## src/rtl/avst_frame_arbiter.sv

```systemverilog
// Whole-frame round-robin arbiter sharing one Avalon-ST video sink between two
// pixel sources; the data path is a pure combinational mux (zero latency).
module avst_frame_arbiter #(
  parameter int DATA_W          = 96,
  parameter int EMPTY_W         = 4,
  parameter int LINES_PER_FRAME = 1080,
  parameter int CNT_W           = 16
) (
  input  logic               clk,
  input  logic               resetn,
  output logic               s0_ready,
  input  logic               s0_valid,
  input  logic [DATA_W-1:0]  s0_data,
  input  logic               s0_sop,
  input  logic               s0_eop,
  input  logic [EMPTY_W-1:0] s0_empty,
  output logic               s1_ready,
  input  logic               s1_valid,
  input  logic [DATA_W-1:0]  s1_data,
  input  logic               s1_sop,
  input  logic               s1_eop,
  input  logic [EMPTY_W-1:0] s1_empty,
  input  logic               m_ready,
  output logic               m_valid,
  output logic [DATA_W-1:0]  m_data,
  output logic               m_sop,
  output logic               m_eop,
  output logic [EMPTY_W-1:0] m_empty,
  output logic               grant_id,
  output logic               busy,
  output logic               frame_done,
  output logic               short_frame_err,
  output logic [CNT_W-1:0]   drop_count
);
  // Handshake: a beat moves on a rising edge where valid && ready are both 1;
  // ready may depend combinationally on valid, valid never depends on ready.
  typedef enum logic {IDLE = 1'b0, GRANT = 1'b1} state_t;

  localparam logic [CNT_W-1:0] LAST_LINE = CNT_W'(LINES_PER_FRAME - 1);

  state_t           r_state;
  state_t           w_next_state;
  logic             r_grant_id;
  logic             r_last_grant;
  logic             r_first;
  logic             r_frame_done;
  logic             r_short_err;
  logic [CNT_W-1:0] r_line_cnt;
  logic [CNT_W-1:0] r_drop_cnt;
  logic [CNT_W-1:0] w_line_base;
  logic [CNT_W-1:0] w_line_nxt;
  logic [CNT_W:0]   w_drop_sum;
  logic [1:0]       w_drop_inc;
  logic             w_req0, w_req1, w_stray0, w_stray1, w_pick;
  logic             w_start, w_hs, w_close, w_restart;
  logic             w_sel_valid, w_sel_sop, w_sel_eop;

  assign w_req0   = s0_valid & s0_sop;
  assign w_req1   = s1_valid & s1_sop;
  assign w_stray0 = s0_valid & ~s0_sop;
  assign w_stray1 = s1_valid & ~s1_sop;
  assign w_pick   = (w_req0 & w_req1) ? ~r_last_grant : w_req1;

  assign w_sel_valid = r_grant_id ? s1_valid : s0_valid;
  assign w_sel_sop   = r_grant_id ? s1_sop   : s0_sop;
  assign w_sel_eop   = r_grant_id ? s1_eop   : s0_eop;

  assign m_data  = r_grant_id ? s1_data  : s0_data;
  assign m_empty = r_grant_id ? s1_empty : s0_empty;
  assign m_sop   = w_sel_sop;
  assign m_eop   = w_sel_eop;

  assign grant_id        = r_grant_id;
  assign busy            = (r_state == GRANT);
  assign frame_done      = r_frame_done;
  assign short_frame_err = r_short_err;
  assign drop_count      = r_drop_cnt;

  always_comb begin
    w_next_state = r_state;
    s0_ready     = 1'b0;
    s1_ready     = 1'b0;
    m_valid      = 1'b0;
    w_start      = 1'b0;
    w_hs         = 1'b0;
    w_close      = 1'b0;
    w_restart    = 1'b0;
    w_drop_inc   = 2'd0;
    w_line_base  = r_line_cnt;
    w_line_nxt   = r_line_cnt;
    case (r_state)
      IDLE: begin
        // Stray beats are swallowed; sop requests are held until granted.
        s0_ready   = w_stray0 & resetn;
        s1_ready   = w_stray1 & resetn;
        w_drop_inc = {1'b0, w_stray0} + {1'b0, w_stray1};
        if (w_req0 | w_req1) begin
          w_next_state = GRANT;
          w_start      = 1'b1;
        end
      end
      GRANT: begin
        m_valid  = w_sel_valid;
        s0_ready = m_ready & ~r_grant_id;
        s1_ready = m_ready & r_grant_id;
        w_hs     = w_sel_valid & m_ready;
        if (w_hs) begin
          // A repeated sop restarts the line count as if the frame began here.
          w_restart   = w_sel_sop & (~r_first | (r_line_cnt != '0));
          w_line_base = w_restart ? '0 : r_line_cnt;
          w_line_nxt  = w_line_base + CNT_W'(w_sel_eop);
          if (w_sel_eop && (w_line_base == LAST_LINE)) begin
            w_close      = 1'b1;
            w_next_state = IDLE;
          end
        end
      end
      default: w_next_state = IDLE;
    endcase
  end

  assign w_drop_sum = {1'b0, r_drop_cnt} + (CNT_W + 1)'(w_drop_inc);

  always_ff @(posedge clk or negedge resetn) begin
    if (!resetn) begin
      r_state      <= IDLE;
      r_grant_id   <= 1'b0;
      r_last_grant <= 1'b1;
      r_first      <= 1'b0;
      r_line_cnt   <= '0;
      r_drop_cnt   <= '0;
      r_frame_done <= 1'b0;
      r_short_err  <= 1'b0;
    end else begin
      r_state      <= w_next_state;
      r_frame_done <= w_close;
      r_short_err  <= w_restart;
      r_drop_cnt   <= w_drop_sum[CNT_W] ? '1 : w_drop_sum[CNT_W-1:0];
      if (w_start) begin
        r_grant_id   <= w_pick;
        r_last_grant <= w_pick;
        r_line_cnt   <= '0;
        r_first      <= 1'b1;
      end else if (w_hs) begin
        r_first    <= 1'b0;
        r_line_cnt <= w_line_nxt;
      end
    end
  end

endmodule
```

## config.mk

```make
export PLATFORM = asap7
export DESIGN_NAME = avst_frame_arbiter
export DESIGN_NICKNAME = d
export VERILOG_FILES = /design/src/rtl/avst_frame_arbiter.sv
export SDC_FILE = /design/constraint.sdc
export NUM_CORES = 1
export LEC_CHECK = 0
export BUFFER_PORTS_ARGS = -buffer_cell BUFx2_ASAP7_75t_R
export CORE_ASPECT_RATIO = 1.2
export CORE_MARGIN = 2
export CORE_UTILIZATION = 42
export CORNER = BC
export CTS_BUF_LIST = BUFx4_ASAP7_75t_R BUFx8_ASAP7_75t_R
export CTS_CLUSTER_DIAMETER = 30
export DETAILED_ROUTE_END_ITERATION = 6
export PLACE_DENSITY = 0.9
export SYNTH_ARGS = -nofsm -noshare
export SYNTH_HDL_FRONTEND = slang
export SYNTH_SLANG_ARGS = --single-unit
export TNS_END_PERCENT = 100
```

## constraint.sdc

```tcl
# times in ps, capacitances in fF
create_clock -name clk -period 375 [get_ports clk]
set_clock_uncertainty 10 [all_clocks]
set_input_delay 75 -clock clk [delete_from_list [all_inputs] [get_ports clk]]
set_output_delay 75 -clock clk [all_outputs]
set_load 2 [all_outputs]
```

==> results of run 1 <==
==> layout by cell type (no fill, tap or decap), types with 2 or more instances in the layout <==
| cell type | Yosys | routed |
|---|---|---|
| DFFASRHQNx1 | 38 | 38 |
| OA211x2 | 4 | 4 |
| OA21x2 | 4 | 4 |
| BUFx4 | 0 | 5 |
| OR4x1 | 11 | 11 |
| INVx1 | 47 | 47 |
| OR2x2 | 10 | 10 |
| NAND2x1 | 12 | 12 |
| OR3x1 | 12 | 12 |
| AND4x1 | 7 | 7 |
| NOR3x1 | 2 | 2 |
| AOI21x1 | 8 | 8 |
| NOR2x1 | 8 | 8 |
| AO32x1 | 6 | 6 |
| BUFx2 | 28 | 333 |
| BUFx6f | 0 | 2 |
| XNOR2x2 | 4 | 4 |
| XOR2x2 | 2 | 2 |
| INVx3 | 1 | 3 |
| AO21x1 | 125 | 125 |
| AO22x1 | 2 | 2 |
| OAI21x1 | 8 | 8 |
| OR5x1 | 3 | 3 |
| TIEHIx1 | 1 | 38 |
| AND2x2 | 109 | 109 |
| BUFx3 | 3 | 3 |
| AND3x1 | 6 | 6 |
==> layer usage <==
layer | part of all wire (%) | track usage (%) | up-vias | routed length (um)
M7 | 0 | 0 | - | 0
M4 | 24 | 10.9 | 174 | 575
M6 | 0 | 0 | 0 | 0
M5 | 12 | 8.39 | 2 | 294
M2 | 28 | 22.1 | 2904 | 673
M3 | 35 | 18.2 | 616 | 837
M1 | - | - | 2245 | -
==> state kept, by name (all words and copies together) (netlist names) <==
name / cells
drop_count: 16
r_line_cnt: 16
busy: 1
frame_done: 1
grant_id: 1
r_first: 1
r_last_grant: 1
short_frame_err: 1
==> critical path: stages, from the launching register on <==
cell         delay (ps)
DFFASRHQNx1          59
BUFx6f               31
AND2x2               39
AO21x1               16
BUFx2                16
==> logic make-up (layout without fill, tap and decap cells) <==
group                    after synthesis  count (layout)  share of synthesized area [%]
adder cells (fa/ha/maj)                1               1                          0.392
buffers and inverters                 80             395                           8.63
flip-flops                            38              38                           27.7
XOR/XNOR                               6               6                           1.85
AND/OR/NAND/NOR                      181             181                           31.4
AO/OA/AOI/OAI                        163             163                           29.9
other                                  1              38                         0.0840
==> how the worst max path moves through the flow <==
stage,to,cells past startpoint,start
CTS,drop_count[1]$_DFF_PN0_,12,s1_sop
floorplan,drop_count[15]$_DFF_PN0_,11,s0_sop
finish,m_data[31],4,grant_id$_DFFE_PN0P_
detailed placement,drop_count[1]$_DFF_PN0_,12,s1_sop
global placement,drop_count[1]$_DFF_PN0_,12,s1_sop
global route,drop_count[1]$_DFF_PN0_,12,s1_sop
==> area by class of cell <==
cell class	instances	area, um2	share of cell area (%)
Multi-Input combinational cell	351	33.1	41.6
Timing Repair Buffer	338	24.8	31.2
Sequential cell	38	14.4	18.1
Tap cell	88	2.57	3.22
Inverter	49	2.19	2.75
Tie cell	38	1.66	2.09
Clock buffer	6	0.685	0.861
Clock inverter	2	0.146	0.183
==> through the flow <==
stage	hold WS, ps	util (%)	area, um2
2_1_floorplan	27.0	-	53.7
4_1_cts	28.9	66.3	79.6
3_3_place_gp	28.2	65.7	78.8
5_1_grt	29.9	66.3	79.6
3_5_place_dp	28.8	65.7	78.8
6_report	28.7	66.3	79.6
==> report_power, final <==
group | switching (mW) | total (mW) | internal, mW
registers | 0.00849 | 0.121 | 0.112
clock network | 0.0535 | 0.100 | 0.0467
logic | 0.169 | 0.365 | 0.197
total | 0.230 | 0.586 | 0.356
==> impl_metrics.yaml, run 1 <==
grt:
  grt_max_degree: 102
  grt_pass1_wl_mm: 3.27
  grt_pass1_vias: 5215
  grt_usage_pct: 11.8
  grt_overflow_total: 0
critical_path:
  arrival_ps: 246
  reg2reg_slack_ps: 74
  critPathLaunchType: "flip-flop"
  critPathKind: "reg2out"
  reg2reg_to: "drop_count[1]$_DFF_PN0_"
  reg2reg_depth: 8
  worstPathRequired_ps: 290
  worstPathMaxFanout: 101
  critPathCaptureType: "primary output"
  rr_startpoint: "busy$_DFF_PN0_"
clocking:
  cts_tree: "done"
  clock_latency_ps: 42
  path_clk_slew_ps: 18
  clock_sinks: 38
  ctsResizeCount: 0
  htreeDepth: 2
  postCtsHoldBufs: 0
  cts_post_setup_buffers_inserted: 0
  numCtsBuffers: 5
  cts-root-buf: "BUFx4"
  ctsLongestPathBuffers: 2
placed_design:
  io_buffers: 333
  dp_hpwl_mm: 2.11
  place_inst: 902
  place_ws_ps: 2.47
  place.gp.congestion: 0.592
floorplan:
  pin_count: 334
  design.core.area_um2: 120
  initial_utilization_pct: 43.4
  die_area_um2: 229
  die_h_um: 16.2
  num_rows: 44
  fp.dieW_um: 14.2
worst_hold_path:
  hold_end: "r_first$_DFFE_PN0P_"
  hold_depth: 1
  hp-class: "reg2reg"
  hold_path.startpoint: "r_first$_DFFE_PN0P_"
synth:
  yosys-top-cells-count: "125 x AO21x1, 109 x AND2x2, 47 x INVx1"
  synth_cell_type_count: 34
  synth_top_area_cell: "DFFASRHQNx1"
  synth_area_leaders: "DFFASRHQNx1 28%, AO21x1 21%, AND2x2 18%"
  yosys_warnings: 1
  ys_ff_latch: 38
  synth-seq-area-share_pct: 27.7
  synth_area_um2: 52.1
  yosysMostFrequentCell: "AO21x1"
  ys.flop_type: "DFFASRHQNx1"
  avgSynthCellArea_um2: 0.111
  ys_async_sr_fraction_pct: 100
  synthCells: 470
  synth_top_area_share_pct: 27.7
drt:
  antenna_left: 0
  vias_per_cell: 6.53
  num_vias: 5941
  first_pass_iters: 4
  post_drt_wl_per_cell_um: 2.62
  drt_iter0_markers: 136
  wl_mm: 2.38
  drc: 0
timing:
  fmax_mhz: 3020
  finalWorstSetupSlack_ps: 43.8
  hold_viol_final: 0
  rsz0062_at_grt: "false"
  worst_slew_pin_slew_ps: 147
  slew_viol_final: 0
  setup_viol: 0
  layout_min_cycle_time_ps: 331
  post-route-period-util_pct: 88.3
  tns_ps: 0
  relSlewSlack_pct: 54.0
finish:
  fin_cells: 910
  area_growth_pct: 52.9
  nFillCells: 696
  nets: 1031
  layout-drive-gt1-share_pct: 58.9
  antenna_cells: 0
power_and_ir_drop:
  p_leak_nw: 48.0
  power_density_nw_per_um2: 7370
  power_mw: 0.586
  ir_worst_vdd_mv: 2.43
run_status:
  status: "finished clean"
flow_run:
  drv_cap: 0
Note: power is estimated with default switching activity, not from simulation.
==> run 2: changes to the inputs <==
CELL_PAD_IN_SITES_DETAIL_PLACEMENT = 0   (was default)
CELL_PAD_IN_SITES_GLOBAL_PLACEMENT = 2   (was default)
CORE_ASPECT_RATIO = 1.25   (was 1.2)
CORE_UTILIZATION = 22   (was 42)
PLACE_DENSITY = 0.91   (was 0.9)
==> run 2 against run 1 <==
Effect of this change:
- cell area increased by 2.1%
- largest power group unchanged
- clock power down 6%
- clock-buffer cell count increased by 1
==> impl_metrics.yaml, run 2 (synthesis gave the netlist of run 1 again) <==
power_and_ir_drop:
  p_sw_mw: 0.228
  p_sw_share_pct: 38.8
  power_density_nw_per_um2: 7250
  seq_power_share_pct: 20.4
  ir_worst_vdd_mv: 2.27
  p_leak_nw: 48.7
  pwr-share-clk_pct: 15.9
  internal-power_mw: 0.360
  power_mw: 0.589
  combPwrFrac_pct: 63.6
timing:
  fin_hold_ws_ps: 28.9
  hold_viol_final: 0
  rsz0062_at_grt: "false"
  tns_ps: 0
  setup_viol: 0
  slew_viol_final: 0
  relSlewSlack_pct: 26.4
  worst_slew_pin_slew_ps: 235
  post-route-period-util_pct: 97.5
  fmax_mhz: 2730
  layout_min_cycle_time_ps: 366
  finalWorstSetupSlack_ps: 9.35
run_status:
  status: "finished clean"
critical_path:
  crit_chain: "BUFx6f -> AND2x4 -> AOI21x1 -> INVx1 -> BUFx2"
  reg2reg_slack_ps: 24
  critPathLaunchType: "flip-flop"
  worstPathMaxFanout: 104
  crit_start: "grant_id$_DFFE_PN0P_"
  critPathCaptureType: "primary output"
  worstPathRequired_ps: 290
  arrival_ps: 281
  cp_num_buf_inv: 3
  reg2reg_depth: 8
  crit_path_top_delay_cell: "DFFASRHQNx1"
  critPathKind: "reg2out"
  reg2reg_to: "r_line_cnt[11]$_DFFE_PN0P_"
  critPathMaxStageDelay_ps: 49
  rr_startpoint: "grant_id$_DFFE_PN0P_"
  cp_top_family: "buffers and inverters"
finish:
  nets: 1037
  fin_cells: 953
  finish.utilization_pct: 35.0
  fin_area_um2: 81.2
  layout-drive-gt1-share_pct: 59.1
  final_common_cell: "BUFx2"
  area_growth_pct: 56.0
  mostFrequentLayoutCells: "333 x BUFx2, 125 x AO21x1, 108 x AND2x2"
  antenna_cells: 0
floorplan:
  design.core.area_um2: 232
  num_rows: 63
  initial_utilization_pct: 22.4
  pin_count: 334
  fp.dieW_um: 17.8
  die_h_um: 21.2
  die_area_um2: 376
clocking:
  cts-root-buf: "BUFx4"
  htreeDepth: 2
  ctsLongestPathBuffers: 2
  postCtsHoldBufs: 0
  clock_sinks: 38
  cts_tree: "done"
  clock_latency_ps: 42
  path_clk_slew_ps: 17
  numCtsBuffers: 5
drt:
  top_layer: "M5"
  vias_per_cell: 6.10
  drt_iter0_markers: 69
  wl_m2_um: 746
  wl_mm: 2.31
  drc: 0
  dr_wl_m4_um: 437
  antenna_left: 0
  num_vias: 5813
  post_drt_wl_per_cell_um: 2.43
  first_pass_iters: 4
  wl_m3_um: 918
placed_design:
  dp_hpwl_mm: 1.99
  place.gp.congestion: 0.567
  io_buffers: 333
  place_inst: 944
  place_ws_ps: 22.4
  placed_cell_area_um2: 80.3
worst_hold_path:
  hp-class: "reg2reg"
  hold_path.startpoint: "r_first$_DFFE_PN0P_"
  hold_depth: 1
  hold_end: "r_first$_DFFE_PN0P_"
grt:
  grt_max_degree: 105
  grt_usage_pct: 7.06
  grt_pass1_wl_mm: 3.34
  grt_overflow_total: 0
  grt_pass1_vias: 5179
flow_run:
  drv_cap: 0
-- run 2: changes by cell type in the layout (fill, tap and decap cells not counted) --
| cell | previous run | this run |
|---|---|---|
| AND2x4 | 0 | 1 |
| INVx3 | 3 | 1 |
| AND2x2 | 109 | 108 |
| BUFx8 | 1 | 0 |
| BUFx4 | 5 | 7 |
| BUFx6f | 2 | 3 |
| BUFx3 | 3 | 8 |
-- run 2: per-layer routing --
layer / up-vias / track usage, %
M7: - / 0
M6: 0 / 0
M5: 0 / 3.92
M4: 151 / 5.60
M3: 484 / 12.0
M2: 2922 / 13.6
M1: 2256 / -
-- run 2: layout make-up --
cell class,instances,area (um2)
multi-input combinational,351,33.2
clock buffer,7,0.714
fill,1208,151
tap,126,3.67
timing repair buffer,344,25.4
inverter,49,2.19
tie,38,1.66
sequential,38,14.4
-- run 2: how the worst max path moves through the flow --
| stage | endpoint | slack [ps] | cells after the start |
|---|---|---|---|
| CTS | m_eop | 64 | 5 |
| floorplan | drop_count[15]$_DFF_PN0_ | 23 | 11 |
| global placement | drop_count[15]$_DFF_PN0_ | 24 | 12 |
| detailed placement | drop_count[15]$_DFF_PN0_ | 22 | 12 |
| global route | m_eop | 2 | 5 |
| finish | m_eop | 9 | 5 |
-- run 2: what timing repair did --
item / 4_1_cts / 5_1_grt
endpoints found under the setup margin: 0 / 1
gates resized for setup: 0 / 1
setup buffers: 0 / 2
-- run 2: power by group through the flow --
stage | registers, mW | clock network (mW) | logic [mW]
floorplan | 0.122 | 0 | 0.226
global placement | 0.123 | 0 | 0.374
detailed placement | 0.123 | 0 | 0.373
CTS | 0.120 | 0.0960 | 0.374
global route | 0.121 | 0.101 | 0.394
finish | 0.120 | 0.0938 | 0.374
